File: config.mk
export PLATFORM = asap7
export DESIGN_NAME = mem_stage
export DESIGN_NICKNAME = d
export VERILOG_FILES = /design/src/rtl/mem_stage.sv
export SDC_FILE = /design/constraint.sdc
export NUM_CORES = 1
export LEC_CHECK = 0
export ABC_AREA = 1
export BUFFER_PORTS_ARGS = -buffer_cell BUFx2_ASAP7_75t_R
export CORE_UTILIZATION = 52
export CORNER = TC
export CTS_BUF_LIST = BUFx8_ASAP7_75t_R
export DETAILED_ROUTE_END_ITERATION = 8
export PLACE_DENSITY_LB_ADDON = 0.05
export SLEW_MARGIN = 10
export SYNTH_ARGS = -nofsm -noshare
export SYNTH_HDL_FRONTEND = slang
export SYNTH_SLANG_ARGS = --single-unit
File: constraint.sdc
# times in ps, capacitances in fF
create_clock -name clk -period 320 [get_ports clk]
set_clock_uncertainty 15 [all_clocks]
set_input_delay 16 -clock clk [delete_from_list [all_inputs] [get_ports clk]]
set_output_delay 16 -clock clk [all_outputs]
set_load 1 [all_outputs]
File: src/rtl/mem_stage.sv
// ----------------------------------------------------------------------------
// mem_stage
//
// Memory-access pipeline stage sitting directly after the execute stage.
// Non-memory instructions pass straight through to write-back in the same
// cycle. Loads and stores are serialised one byte per cycle over a byte-wide
// RAM port, little-endian, starting at the effective address and wrapping
// at ADDR_WIDTH bits. While an access is in flight stallreq_o holds the
// upstream pipeline, which keeps the instruction inputs stable.
//
// Parameters
//   ADDR_WIDTH  width of the RAM byte address (mem_a_o)
//
// Ports
//   clk         rising-edge clock
//   rst         asynchronous active-high reset
//   op_i        opcode from execute (LOAD 7'b0000011, STORE 7'b0100011)
//   funct3_i    [1:0] size: 00 byte, 01 half, else word; [2] zero-extend
//   mem_addr_i  effective byte address
//   reg_i       store data, sent least-significant byte first
//   wd_i        destination register address
//   wreg_i      write-back enable
//   wdata_i     execute-stage result
//   mem_din_i   RAM read data, valid one cycle after the address
//   mem_a_o     RAM byte address
//   mem_dout_o  RAM write data
//   mem_wr_o    RAM write strobe (1 = write, 0 = read)
//   stallreq_o  stall request to the upstream pipeline
//   wd_o        write-back register address
//   wreg_o      write-back enable
//   wdata_o     write-back data
//
// Cycle budget: a load stalls for N+2 cycles (request, N address cycles,
// one cycle to catch the last returning byte), a store for N+1 cycles;
// both then spend one DONE cycle presenting the result to write-back.
// ----------------------------------------------------------------------------
module mem_stage #(
   parameter int ADDR_WIDTH = 17
) (
   input  logic                  clk,
   input  logic                  rst,
   input  logic [6:0]            op_i,
   input  logic [2:0]            funct3_i,
   input  logic [31:0]           mem_addr_i,
   input  logic [31:0]           reg_i,
   input  logic [4:0]            wd_i,
   input  logic                  wreg_i,
   input  logic [31:0]           wdata_i,
   input  logic [7:0]            mem_din_i,
   output logic [ADDR_WIDTH-1:0] mem_a_o,
   output logic [7:0]            mem_dout_o,
   output logic                  mem_wr_o,
   output logic                  stallreq_o,
   output logic [4:0]            wd_o,
   output logic                  wreg_o,
   output logic [31:0]           wdata_o
);

   localparam logic [6:0] OP_LOAD  = 7'b0000011;
   localparam logic [6:0] OP_STORE = 7'b0100011;

   typedef enum logic [1:0] {
      ST_IDLE  = 2'd0,
      ST_BUSY  = 2'd1,
      ST_FINAL = 2'd2,
      ST_DONE  = 2'd3
   } state_t;

   // Index of the last byte of the access (N-1) for the given size code.
   function automatic logic [1:0] last_byte_idx(input logic [1:0] size);
      logic [1:0] idx;
      case (size)
         2'b00:   idx = 2'd0;
         2'b01:   idx = 2'd1;
         default: idx = 2'd3;
      endcase
      return idx;
   endfunction

   // Sign- or zero-extend the assembled load bytes from 8N bits to 32.
   function automatic logic [31:0] load_extend(input logic [31:0] raw,
                                               input logic [2:0]  f3);
      logic [31:0] res;
      case (f3[1:0])
         2'b00: begin
            if (f3[2]) begin
               res = {24'h000000, raw[7:0]};
            end else begin
               res = {{24{raw[7]}}, raw[7:0]};
            end
         end
         2'b01: begin
            if (f3[2]) begin
               res = {16'h0000, raw[15:0]};
            end else begin
               res = {{16{raw[15]}}, raw[15:0]};
            end
         end
         default: res = raw;
      endcase
      return res;
   endfunction

   state_t                 state_r;
   logic [1:0]             cnt_r;
   logic [31:0]            buf_r;

   logic                   is_load_s;
   logic                   is_store_s;
   logic                   is_mem_s;
   logic [1:0]             last_idx_s;
   logic [1:0]             prev_idx_s;
   logic [ADDR_WIDTH-1:0]  base_addr_s;
   logic                   unused_addr_bits_s;

   assign is_load_s   = (op_i == OP_LOAD);
   assign is_store_s  = (op_i == OP_STORE);
   assign is_mem_s    = is_load_s | is_store_s;
   assign last_idx_s  = last_byte_idx(funct3_i[1:0]);
   // Byte slot for data returning now: it was addressed one cycle ago.
   assign prev_idx_s  = cnt_r - 2'd1;
   // Upper address bits beyond the RAM port are dropped, so accesses wrap.
   assign base_addr_s = mem_addr_i[ADDR_WIDTH-1:0];
   assign unused_addr_bits_s = ^mem_addr_i[31:ADDR_WIDTH];

   // Access sequencer: state, byte counter and load assembly buffer.
   always_ff @(posedge clk or posedge rst) begin
      if (rst) begin
         state_r <= ST_IDLE;
         cnt_r   <= 2'd0;
         buf_r   <= 32'h0000_0000;
      end else begin
         case (state_r)
            ST_IDLE: begin
               cnt_r <= 2'd0;
               if (is_mem_s) begin
                  state_r <= ST_BUSY;
               end else begin
                  state_r <= ST_IDLE;
               end
            end
            ST_BUSY: begin
               // Byte 0 has not returned yet on the first address cycle.
               if (is_load_s && (cnt_r != 2'd0)) begin
                  buf_r[{prev_idx_s, 3'b000} +: 8] <= mem_din_i;
               end
               if (cnt_r == last_idx_s) begin
                  cnt_r   <= 2'd0;
                  state_r <= is_load_s ? ST_FINAL : ST_DONE;
               end else begin
                  cnt_r   <= cnt_r + 2'd1;
                  state_r <= ST_BUSY;
               end
            end
            ST_FINAL: begin
               // Catch the byte addressed in the last BUSY cycle.
               buf_r[{last_idx_s, 3'b000} +: 8] <= mem_din_i;
               state_r <= ST_DONE;
            end
            ST_DONE: begin
               // The pipeline advances on this edge; never restart.
               state_r <= ST_IDLE;
            end
            default: begin
               state_r <= ST_IDLE;
               cnt_r   <= 2'd0;
            end
         endcase
      end
   end

   // Output decode; reset forces every output to its idle value at once.
   always_comb begin
      mem_a_o    = '0;
      mem_dout_o = 8'h00;
      mem_wr_o   = 1'b0;
      stallreq_o = 1'b0;
      wd_o       = 5'd0;
      wreg_o     = 1'b0;
      wdata_o    = 32'h0000_0000;
      if (rst) begin
         mem_wr_o   = 1'b0;
         stallreq_o = 1'b0;
      end else begin
         case (state_r)
            ST_IDLE: begin
               if (is_mem_s) begin
                  stallreq_o = 1'b1;
               end else begin
                  wd_o    = wd_i;
                  wreg_o  = wreg_i;
                  wdata_o = wdata_i;
               end
            end
            ST_BUSY: begin
               stallreq_o = 1'b1;
               mem_a_o    = base_addr_s + {{(ADDR_WIDTH-2){1'b0}}, cnt_r};
               if (is_store_s) begin
                  mem_wr_o   = 1'b1;
                  mem_dout_o = reg_i[{cnt_r, 3'b000} +: 8];
               end else begin
                  mem_wr_o   = 1'b0;
               end
            end
            ST_FINAL: begin
               stallreq_o = 1'b1;
            end
            ST_DONE: begin
               wd_o   = wd_i;
               wreg_o = wreg_i;
               if (is_load_s) begin
                  wdata_o = load_extend(buf_r, funct3_i);
               end else begin
                  wdata_o = wdata_i;
               end
            end
            default: begin
               stallreq_o = 1'b0;
            end
         endcase
      end
   end

endmodule

* Word-level counts from Yosys, hierarchy flattened
Cells that the tools add are included.
Operators by class: bitwise logic cells 1, eq/ne operators 8, reductions and logical operators 8, mux-type cells 35, shifts and indexed selects 5, add/sub/neg operators 5
Operators by type and width (number):
- two-way mux 32 bit | 6
- one-hot mux 32 bit (2 select lines) | 3
- bitwise mux 32 bit | 2
- variable shift 8 x 7 -> 32 bit (first input constant) | 2
- indexed part select 8 x 7 -> 32 bit | 2
- two-way mux 17 bit | 2
- indexed part select 32 x 6 -> 8 bit | 1
- two-way mux 8 bit | 3
- adder 17 x 2 -> 17 bit | 1
- negation 5 -> 7 bit | 2
- two-way mux 5 bit | 2
- one-hot mux 5 bit (2 select lines) | 1
- two-way mux 1 bit | 9
- one-hot mux 2 bit (2 select lines) | 2
- one-hot mux 2 bit (4 select lines) | 1
- == test 7 x 2 -> 1 bit (second input constant) | 1
- == test 7 x 6 -> 1 bit (second input constant) | 1
- nonzero test 2 bit | 3
- == test 2 x 1 -> 1 bit (second input constant) | 2
- == test 2 bit (second input constant) | 2
- logical NOT 2 bit | 2
- two-way mux 2 bit | 2
- one-hot mux 1 bit (2 select lines) | 2
- adder 2 x 1 -> 2 bit (second input constant) | 1
- 7 further kinds | 7
Word-level totals: output and inout bits 65, logic and storage cells 65, flip-flop bits (word level) 36, bits of input ports 122

* Logic depth before layout (Yosys ltp)
Gate-level depths: netlist of run 1.
depth in word-level cells 6, depth in mapped cells 9, mapped depth without buffers 7

* Worst setup path before layout of run 1
Ideal clock, no wire load.
path kind flip-flop to flip-flop, start register state_r[0], end register buf_r[0], cell stages (with the launch flop) 9, data arrival time 258.3 ps, path buffers 1, path slack 24.8 ps, data required time 283.0 ps, cells stage by stage DFFASRHQNx1 INVx2 NAND2x2 NOR2x2 INVx4 OAI21x1 BUFx6f AOI21x1 NOR2x2
On the way: word-level cells in the longest chain between the ends 3, elaborated cells between the ends (all ways) 6, those cells by class eq/ne (3); mux (1); reduce/logical (2)
RTL lines:
- start, declared | line 104 | state_t state_r;
- start signal, assigned | line 149 | state_r <= is_load_s ? ST_FINAL : ST_DONE;
- == test 2 x 1 -> 1 bit or == test 2 bit (tied branches) | line 133 | case (state_r)
- != test 2 bit (no source line) or nonzero test 2 bit (tied branches)
- AND reduction 2 bit (no source line)
- end signal, assigned by index | line 145 | buf_r[{prev_idx_s, 3'b000} +: 8] <= mem_din_i;
- end signal, assigned by index | line 157 | buf_r[{last_idx_s, 3'b000} +: 8] <= mem_din_i;
- end, declared | line 106 | logic [31:0] buf_r;
Parallel ways exist; a longest one is shown, timed or not. A chain may end at the register's enable or synchronous reset.

* Final worst setup path of run 1
start register cnt_r[1], end output mem_a_o[9]
On the way: word-level cells in the longest chain between the ends 3
RTL lines:
- start, declared | line 105 | logic [1:0] cnt_r;
- start signal, assigned | line 151 | cnt_r <= cnt_r + 2'd1;
- adder 17 x 2 -> 17 bit | line 197 | mem_a_o = base_addr_s + {{(ADDR_WIDTH-2){1'b0}}, cnt_r};
- two-way mux 17 bit | line 185 | case (state_r)
- two-way mux 17 bit | line 181 | if (rst) begin
- end, declared | line 50 | output logic [ADDR_WIDTH-1:0] mem_a_o,
No other way between the ends.

==> results of run 1 <==
==> report_power, final <==
part           internal (W)  switching, W  leakage [nW]
sequential         0.000196     0.0000353          6.33
combinational      0.000303      0.000385          59.7
clock             0.0000545     0.0000446          1.27
==> cell usage in the layout (no fill, tap or decap), types with 14 or more instances in the layout <==
cell type      n
BUFx2        170
AOI21x1       75
NAND2x1       70
OAI21x1       57
INVx1         47
BUFx3         39
NOR2x1        36
DFFASRHQNx1   36
TIEHIx1       36
NAND3x1       25
AND3x1        25
AO21x1        24
NOR2x2        15
AND2x2        14
==> layout make-up <==
cell class,instances,area share (%)
inverters,58,3.51
flip-flops and latches,36,16.7
repair buffers,221,21.6
well taps,80,2.85
multi-input cells,390,52.3
clock buffers,5,1.07
clock inverters,2,0.125
tie cells,36,1.92
==> metal layers <==
metal | GRT usage (%) | up-vias
M5 | 2.76 | 0
M4 | 5.58 | 66
M3 | 21.2 | 337
M6 | 0 | 0
M1 | - | 2139
M7 | 0 | -
M2 | 22.5 | 2795
==> worst max-delay path by stage <==
stage | end | slack (ps) | start
5_1_grt | mem_a_o[15] | -14 | cnt_r[1]
2_1_floorplan | buf_r[0] | 25 | state_r[0]
6_report | mem_a_o[9] | -3 | cnt_r[1]
4_1_cts | mem_a_o[14] | -4 | cnt_r[1]
3_3_place_gp | mem_a_o[7] | 22 | cnt_r[1]
3_5_place_dp | mem_a_o[7] | 21 | cnt_r[1]
==> per-stage QoR <==
stage / instance area (um2) / hold slack, ps / worst slack, ps / util (%) / cells
after CTS: 81.1 / 0.144 / -4.07 / 69.1 / 826
after global placement: 77.7 / 32.6 / 22.0 / 66.3 / 794
after floorplan: 63.6 / 3.74 / 24.8 / - / 552
after global routing: 81.9 / 0.388 / -14.3 / 69.9 / 828
final: 81.9 / -0.425 / -2.99 / 69.9 / 828
after detailed placement: 77.7 / 32.9 / 20.6 / 66.3 / 794
==> sequential cells by signal, summed over array words and instances, names as in the netlist <==
name     cells
state_r      2
buf_r       32
cnt_r        2
==> kinds of logic (layout without fill, tap and decap cells) <==
| kind of cell | after synthesis | in the layout | share of synthesized area (%) |
|---|---|---|---|
| flops | 36 | 36 | 22.0 |
| compound gates | 176 | 176 | 32.4 |
| xor+xnor | 2 | 2 | 0.517 |
| simple gates | 212 | 212 | 35.7 |
| other cells | 1 | 36 | 0.0705 |
| buf+inv | 90 | 286 | 9.26 |
==> worst min-delay path: stages <==
cell     delay (ps)
BUFx2            15
BUFx2            23
AOI21x1          13
NOR2x2            9
==> what timing repair did <==
action                     CTS  global route
hold buffers                19             1
setup buffers                6             1
pin swaps                   12            14
hold endpoints to repair    32             1
gates resized for setup     13            28
setup endpoints to repair   41            55
==> results by group, run 1 <==
Logic synthesis
  • Syn_area_per_cell: 0.120 um2
  • Most common cell in the netlist: AOI21x1
  • Mapped Cells: 517
  • FF+latch count, synth: 36
  • Ys Warns: 1
  • Largest area contributor in the netlist: DFFASRHQNx1
  • Register area share after synthesis: 22.0%
  • Share of synthesized registers carrying an async set or reset: 100%
  • Yosys top cell area share: 22.0%
  • Mapped Area: 62.0 um2
  • Synth cell types: 34
  • Top FF cell, synth: DFFASRHQNx1
  • Top post-synthesis cells by area: DFFASRHQNx1 (22%), AOI21x1 (14%), OAI21x1 (11%)
  • Commonest cells in the netlist: AOI21x1 (75), NAND2x1 (70), OAI21x1 (57), INVx1 (49), NOR2x1 (37)

Pwr
  • Final Power: 0.00102 W
  • Lkg Pwr: 67.3 nW
  • IR Drop Worst-Case VDD: 7.88 mV
  • PD cells: 12400 mW/mm2

Hold path
  • Hold-critical path depth: 4
  • HP Start: mem_din_i[7]
  • Hold endpoint: buf_r[7]
  • Worst hold path class: input pin to flop

GRT
  • Global-route wire length before repair: 2370 um
  • Largest net degree at the start of global routing: 37
  • Grt total ovfl: 0
  • Gr usage total: 10.6%
  • Vias in the first global route: 5230

Setup path
  • Worst R2R Path Depth: 10
  • Critical-path top delay cell: DFFASRHQNx1
  • Stages on the worst setup path: 7
  • Worst EP required: 289 ps
  • Most used cell, CP: AOI21x1
  • Worst Path Max Fanout: 4
  • Crit. End Element: output pin
  • Critical-path cell list: NAND2x1 > AOI21x1 > NOR2x1 > INVx2 > OR3x1 > AOI21x1 > BUFx3
  • Worst Setup Path Type: flop to output pin
  • Data arrival time of the worst path: 292 ps
  • Reg-to-reg critical path startpoint: cnt_r[1]
  • FF-to-FF End: buf_r[6]
  • Slowest stage delay, CP: 75 ps
  • Crit start category: flop
  • Worst path bufs/invs: 2
  • Crit path max-delay family: simple AND/OR/NAND/NOR gates
  • Worst R2R Setup Slack: 12 ps

Floorplanning
  • Die width: 12.9 um
  • Die height: 12.9 um
  • Num rows: 40
  • Starting Density: 52.9%
  • Core area: 117 um2
  • Die area: 167 um2
  • Num ports: 187

Drt
  • Max Used Layer: M5
  • M3 WL post-DR: 684 um
  • DRC viols: 0
  • Starting DRT DRC Count: 87
  • M4 wire length: 192 um
  • Routed length per instance: 1.75 um
  • Average via count per standard cell: 6.45
  • Vias: 5337
  • Final wirelength: 1450 um
  • Post-route ant nets: 0
  • Wl on M2: 513 um
  • Drt first pass iters: 3

Clock tree
  • CTS Root Cell: BUFx8
  • Clk buf depth: 2
  • TritonCTS Buffers: 5
  • CTS tree: done
  • CTS sink count: 36
  • H-tree depth: 2
  • Worst-path clk slew: 15 ps
  • Clock Latency Late Sink: 48 ps

STA
  • Hold Vio Cnt, Final: 1
  • WHS: -0.425 ps
  • Relative slew slack: 49.7%
  • Max Fclk: 3100 MHz
  • Period utilization: 101%
  • Final Critical Period: 323 ps
  • RSZ-0062 raised after global routing: true
  • Final slew viol count: 0
  • Slew @ Worst Pin: 161 ps
  • Fin Setup TNS: -7.69 ps
  • Setup ws final: -2.99 ps
  • Final setup fails: 6

Finish
  • Fillers: 641
  • Diode count: 0
  • Layout cell share with drive strength beyond 1: 39.3%
  • Area delta synth->final: 32.1%
  • Multi-input logic area: 42.8 um2
  • Register area: 13.6 um2
  • Nets: 870

Job
  • Max-cap violations: 0

Place
  • Buffers on Ports: 171
  • Post-DP HPWL: 1190 um
  • Gp weighted congestion: 0.570

Run status
  • Status: finished with violations
  • Failing checks: negative hold slack, negative setup slack
No activity file was read; power rests on OpenSTA's default activity.
==> inputs of run 2 (changes only) <==
--- a/config.mk
+++ b/config.mk
@@ -5,9 +5,8 @@
 export SDC_FILE = /design/constraint.sdc
 export NUM_CORES = 1
 export LEC_CHECK = 0
-export ABC_AREA = 1
 export BUFFER_PORTS_ARGS = -buffer_cell BUFx2_ASAP7_75t_R
-export CORE_UTILIZATION = 52
+export CORE_UTILIZATION = 49
 export CORNER = TC
 export CTS_BUF_LIST = BUFx8_ASAP7_75t_R
 export DETAILED_ROUTE_END_ITERATION = 8
==> run 2 against run 1 <==
Net effect:
- critical path depth unchanged
- design area down 17%
- first-iteration DRC count is 22% higher
- the flow finishes with violations (negative setup slack)
- routed wire length fell by 9.3%
- critical path type unchanged
==> results by group, run 2 <==
Run status
  • Status: finished with violations
  • Failing checks: negative setup slack

Drt
  • Wl on M2: 415 um
  • M4 wire length: 215 um
  • DRC viols: 0
  • Post-route ant nets: 0
  • Average via count per standard cell: 6.62
  • M3 WL post-DR: 580 um
  • Final wirelength: 1310 um
  • Drt first pass iters: 3
  • Starting DRT DRC Count: 106
  • Vias: 4697
  • Routed length per instance: 1.85 um

GRT
  • Grt total ovfl: 0
  • Vias in the first global route: 4613
  • Gr usage total: 10.8%
  • Largest net degree at the start of global routing: 34
  • Global-route wire length before repair: 2000 um

Logic synthesis
  • Top post-synthesis cells by area: DFFASRHQNx1 (28%), AO21x1 (11%), AO22x1 (8.6%)
  • Largest area contributor in the netlist: DFFASRHQNx1
  • Mapped Cells: 404
  • Commonest cells in the netlist: AO21x1 (62), INVx1 (41), DFFASRHQNx1 (36), AO22x1 (32), AND2x2 (28)
  • Top FF cell, synth: DFFASRHQNx1
  • Mapped Area: 48.6 um2
  • Share of synthesized registers carrying an async set or reset: 100%
  • Register area share after synthesis: 28.1%
  • Yosys top cell area share: 28.1%
  • Ys Warns: 1
  • FF+latch count, synth: 36
  • Synth cell types: 36
  • Syn_area_per_cell: 0.120 um2
  • Most common cell in the netlist: AO21x1

Clock tree
  • CTS sink count: 36
  • H-tree depth: 2
  • Clock Latency Late Sink: 47 ps
  • Worst-path clk slew: 16 ps
  • CTS Root Cell: BUFx8
  • CTS tree: done
  • Clk buf depth: 2
  • TritonCTS Buffers: 5

STA
  • RSZ-0062 raised after global routing: true
  • Hold Vio Cnt, Final: 0
  • Setup ws final: -1.60 ps
  • Slew @ Worst Pin: 103 ps
  • Relative slew slack: 67.7%
  • Final setup fails: 23
  • Max Fclk: 3110 MHz
  • Final slew viol count: 0
  • WHS: 0.127 ps
  • Final Critical Period: 322 ps
  • Period utilization: 101%

Finish
  • Max reg flops: 32
  • Commonest non-fill, non-tap cell in the layout: BUFx2
  • Commonest cells after routing, fill and taps aside: BUFx2 (173), AO21x1 (61), INVx1 (40), BUFx3 (40)
  • Layout cell share with drive strength beyond 1: 52.0%
  • Post-Layout Inst Area: 68.4 um2
  • Largest regs: buf_r (32), cnt_r (2), state_r (2)
  • Largest Register: buf_r
  • Area delta synth->final: 40.6%
  • Final Non-Filler Cells: 710
  • Nets: 759
  • Diode count: 0

Floorplanning
  • Die area: 143 um2
  • Core area: 96.1 um2
  • Num rows: 36
  • Num ports: 187
  • Die width: 12.0 um
  • Starting Density: 50.6%
  • Die height: 12.0 um

Pwr
  • IR Drop Worst-Case VDD: 4.61 mV
  • Final Power: 0.000901 W
  • PD cells: 13200 mW/mm2
  • Lkg Pwr: 57.8 nW

Hold path
  • Worst hold path class: input pin to flop
  • Hold-critical path depth: 3

Place
  • Placed cell count: 664
  • Gp weighted congestion: 0.557
  • Buffers on Ports: 171
  • Placed Area: 63.3 um2
  • Post-DP HPWL: 965 um
  • Worst slack at placement: 28.4 ps

Setup path
  • Slowest stage delay, CP: 71 ps
  • Worst EP required: 289 ps
  • Crit start category: flop
  • Data arrival time of the worst path: 291 ps
  • Worst R2R Path Depth: 9
  • Worst Setup Path Type: flop to output pin
  • Critical-path cell list: NAND2x1 > AO31x2 > OA21x2 > NOR2x2 > BUFx6f > AO22x1 > BUFx2
  • Worst Path Max Fanout: 8
  • Critical-path top delay cell: DFFASRHQNx1
  • Crit. End Element: output pin

Job
  • Max-cap violations: 0
-- run 2: cell count changes in the layout (fill, tap and decap cells not counted), sizes merged, moves of 22 or more --
cell / change
AO22: +22
AO21: +38
OAI21: -33
NOR2: -27
NAND2: -56
NAND3: -25
AOI21: -70
-- run 2: repair_timing --
action	in CTS	in global routing
gates cloned	1	4
setup buffers	6	9
endpoints found under the hold margin	36	1
setup endpoints to repair	52	51
resized for setup	19	29
pin swaps	10	5
hold buffers	17	1
-- run 2: cell families after synthesis --
group / synth area share (%)
AOI/OAI and AO/OA: 34.3
xor gates and xnor gates: 1.98
adders and majority gates: 0.270
buffers and inverters: 9.60
DFF: 28.1
other: 0.0900
and+or+nand+nor: 25.7
-- run 2: critical path, delay by kind of cell, from the launching register on --
family,cells,cell delay (ps)
and+or+nand+nor,2,41
AOI/OAI and AO/OA,3,83
buffers and inverters,2,46
DFF,1,71
-- run 2: cell type report --
cell class,instances,area [um2]
Clock buffer,5,0.875
Inverter,44,2.01
Multi-Input combinational cell,292,30.6
Clock inverter,3,0.175
Timing Repair Buffer,222,17.4
Fill cell,594,27.7
Sequential cell,36,13.6
Tap cell,72,2.10
Tie cell,36,1.57
-- run 2: worst paths after layout --
path / end / slack [ps] / from
max in group asynchronous: buf_r[13] / 218 / rst
setup reg to reg: buf_r[13] / 21 / state_r[0]
min in group asynchronous: cnt_r[1] / 17 / rst
setup / recovery: wdata_o[11] / -2 / state_r[0]
hold / removal: buf_r[3] / 0.1 / mem_din_i[3]
hold reg to reg: buf_r[9] / 44 / buf_r[9]
-- run 2: where the power goes --
part | internal, W | leakage, nW | switching, W
registers | 0.000202 | 6.11 | 0.0000455
logic | 0.000306 | 50.4 | 0.000244
clock network | 0.0000558 | 1.35 | 0.0000480
-- run 2: layer usage --
| metal | part of all wire [%] | track usage, % | vias to the layer above |
|---|---|---|---|
| M4 | 16 | 4.52 | 106 |
| M7 | 0 | 0 | - |
| M2 | 32 | 23.7 | 2367 |
| M6 | 0 | 0 | 0 |
| M5 | 7.6 | 4.50 | 0 |
| M1 | - | - | 1849 |
| M3 | 44 | 20.4 | 375 |
-- run 2: stage by stage --
stage               setup TNS [ps]  utilization, %
finish                       -18.0            71.2
global route                  -241            71.2
CTS                          -92.1            69.3
detailed placement               0            65.9
global placement                 0            65.9
floorplan                        0               -
==> inputs of run 3 (changes only) <==
--- a/config.mk
+++ b/config.mk
@@ -6,6 +6,7 @@
 export NUM_CORES = 1
 export LEC_CHECK = 0
 export BUFFER_PORTS_ARGS = -buffer_cell BUFx2_ASAP7_75t_R
+export CORE_MARGIN = 3
 export CORE_UTILIZATION = 49
 export CORNER = TC
 export CTS_BUF_LIST = BUFx8_ASAP7_75t_R
==> constraint.sdc (replaced) <==
# times in ps, capacitances in fF
create_clock -name clk -period 320 [get_ports clk]
set_clock_uncertainty 15 [all_clocks]
set_input_delay 16 -clock clk [delete_from_list [all_inputs] [get_ports clk]]
set_output_delay 16 -clock clk [all_outputs]
set_load 0.5 [all_outputs]
==> run 3 against run 2 <==
Net effect:
- the flow still finishes with violations (negative setup slack)
- design area is 0.13% higher
- worst hold slack better by 0.21 ps
- non-clock buffer count shrank 4
- global-route usage fell by 3.5 points
- critical path type unchanged
- critical endpoint is now mem_a_o[15]
- largest power group unchanged
==> results by group, run 3 (synthesized netlist as in run 2, its figures left out) <==
Run status
  • Status: finished with violations
  • Failing checks: negative setup slack

Finish
  • Diode count: 0
  • Max reg flops: 32
  • Layout cell share with drive strength beyond 1: 53.2%
  • Largest Register: buf_r
  • Register area: 13.6 um2
  • Multi-input logic area: 30.7 um2
  • Commonest cells after routing, fill and taps aside: BUFx2 (160), AO21x1 (61), BUFx3 (47)
  • Core Util, Final: 70.9%
  • Commonest non-fill, non-tap cell in the layout: BUFx2
  • Area delta synth->final: 40.8%
  • Largest regs: buf_r (32), cnt_r (2), state_r (2)
  • Fillers: 561
  • Nets: 754

Floorplanning
  • Num ports: 187
  • Die height: 16.0 um
  • Die width: 16.0 um
  • Num rows: 36
  • Core area: 96.6 um2
  • Die area: 255 um2
  • Starting Density: 50.3%

Drt
  • Routed length per instance: 2.30 um
  • DRC viols: 0
  • M3 WL post-DR: 631 um
  • Starting DRT DRC Count: 87
  • Post-route ant nets: 0
  • M4 wire length: 296 um
  • Final wirelength: 1620 um
  • Drt first pass iters: 3
  • Wl on M2: 507 um
  • Vias: 4717
  • Average via count per standard cell: 6.69

Clock tree
  • TritonCTS Buffers: 5
  • CTS sink count: 36
  • H-tree depth: 2
  • Clock Latency Late Sink: 47 ps
  • CTS tree: done
  • Worst-path clk slew: 15 ps
  • CTS Root Cell: BUFx8
  • Clk buf depth: 2

STA
  • Final slew viol count: 0
  • Final setup fails: 10
  • Relative slew slack: 64.4%
  • Fin Setup TNS: -22.1 ps
  • Hold Vio Cnt, Final: 0
  • Setup ws final: -4.27 ps
  • Period utilization: 101%
  • Final Critical Period: 324 ps
  • Slew @ Worst Pin: 114 ps
  • RSZ-0062 raised after global routing: true
  • Max Fclk: 3080 MHz

Setup path
  • Critical-path top delay cell: DFFASRHQNx1
  • Data arrival time of the worst path: 293 ps
  • Most used cell, CP: BUFx3
  • Worst Setup Path Type: flop to output pin
  • Slowest stage delay, CP: 68 ps
  • Crit. End Element: output pin
  • Critical-path cell list: BUFx3 > OR4x1 > OAI21x1 > AND5x1 > OA21x2 > BUFx3
  • Crit start category: flop
  • Worst EP required: 289 ps
  • Worst R2R Path Depth: 9
  • Worst Path Max Fanout: 7

Place
  • Post-DP HPWL: 1300 um
  • Gp weighted congestion: 0.576
  • Buffers on Ports: 171

Pwr
  • Lkg Pwr: 59.5 nW
  • IR Drop Worst-Case VDD: 5.46 mV
  • PD cells: 13100 mW/mm2

GRT
  • Global-route wire length before repair: 2400 um
  • Gr usage total: 7.23%
  • Grt total ovfl: 0
  • Largest net degree at the start of global routing: 38
  • Vias in the first global route: 4534

Hold path
  • Worst hold path class: input pin to flop
  • Hold-critical path depth: 3

Job
  • Max-cap violations: 0
==> run 3: cell count changes in the layout (fill, tap and decap cells not counted), moves of 2 or more <==
cell | before | now
BUFx6f | 7 | 11
AO22x2 | 4 | 15
AO22x1 | 28 | 17
BUFx2 | 173 | 160
BUFx3 | 40 | 47
BUFx4f | 2 | 0
==> run 3: timing repair <==
action,in CTS,in global routing
endpoints found under the setup margin,49,50
setup buffers,11,5
gates cloned,2,2
hold buffers,11,0
gates resized for setup,15,51
pin swaps,5,5
hold endpoints to repair,32,0
==> run 3: worst paths after layout <==
check,start,end,slack (ps)
min reg2reg,buf_r[9],buf_r[9],45
min in group asynchronous,rst,state_r[1],3
max in group asynchronous,rst,cnt_r[0],252
max,cnt_r[0],mem_a_o[15],-4
max reg2reg,state_r[0],buf_r[1],19
min,mem_din_i[2],buf_r[26],0.3
==> run 3: critical path, delay by kind of cell (launching register included) <==
| family | cells | cell delay, ps |
|---|---|---|
| compound gates | 2 | 44 |
| buf+inv | 2 | 46 |
| flops | 1 | 68 |
| simple gates | 2 | 86 |
==> run 3: where the power goes <==
part | leakage (nW) | internal [W] | switching [W] | total (W)
Combinational | 52.0 | 0.000310 | 0.000236 | 0.000546
Sequential | 6.11 | 0.000202 | 0.0000453 | 0.000247
Clock | 1.35 | 0.0000557 | 0.0000472 | 0.000103
Total | 59.5 | 0.000567 | 0.000329 | 0.000896
==> run 3: through the flow <==
| step | worst slack, ps | hold WS (ps) | area (um2) | cells | total power [W] |
|---|---|---|---|---|---|
| global placement | 32.7 | 32.5 | 63.5 | 666 | 0.000712 |
| floorplan | 51.1 | 7.98 | 50.2 | 439 | 0.000605 |
| global route | -11.5 | 0.238 | 68.5 | 705 | 0.000938 |
| finish | -4.27 | 0.337 | 68.5 | 705 | 0.000896 |
| detailed placement | 30.9 | 32.3 | 63.5 | 666 | 0.000718 |
| CTS | -6.02 | 0.0111 | 66.9 | 698 | 0.000865 |
==> run 3: final cells by class <==
| cell class | count | share of cell area [%] |
|---|---|---|
| Clock buffer | 5 | 1.28 |
| Tie cell | 36 | 2.30 |
| Tap cell | 72 | 3.07 |
| Clock inverter | 3 | 0.256 |
| Inverter | 44 | 2.92 |
| Sequential cell | 36 | 19.9 |
| Timing Repair Buffer | 218 | 25.4 |
| Multi-Input combinational cell | 291 | 44.9 |
==> run 3: routing by layer <==
| metal | global-route usage (%) | vias up | part of all wire (%) |
|---|---|---|---|
| M4 | 6.17 | 99 | 18 |
| M2 | 13.3 | 2414 | 31 |
| M1 | - | 1837 | - |
| M3 | 11.7 | 367 | 39 |
| M6 | 0 | 0 | 0 |
| M5 | 5.07 | 0 | 11 |
| M7 | 0 | - | 0 |
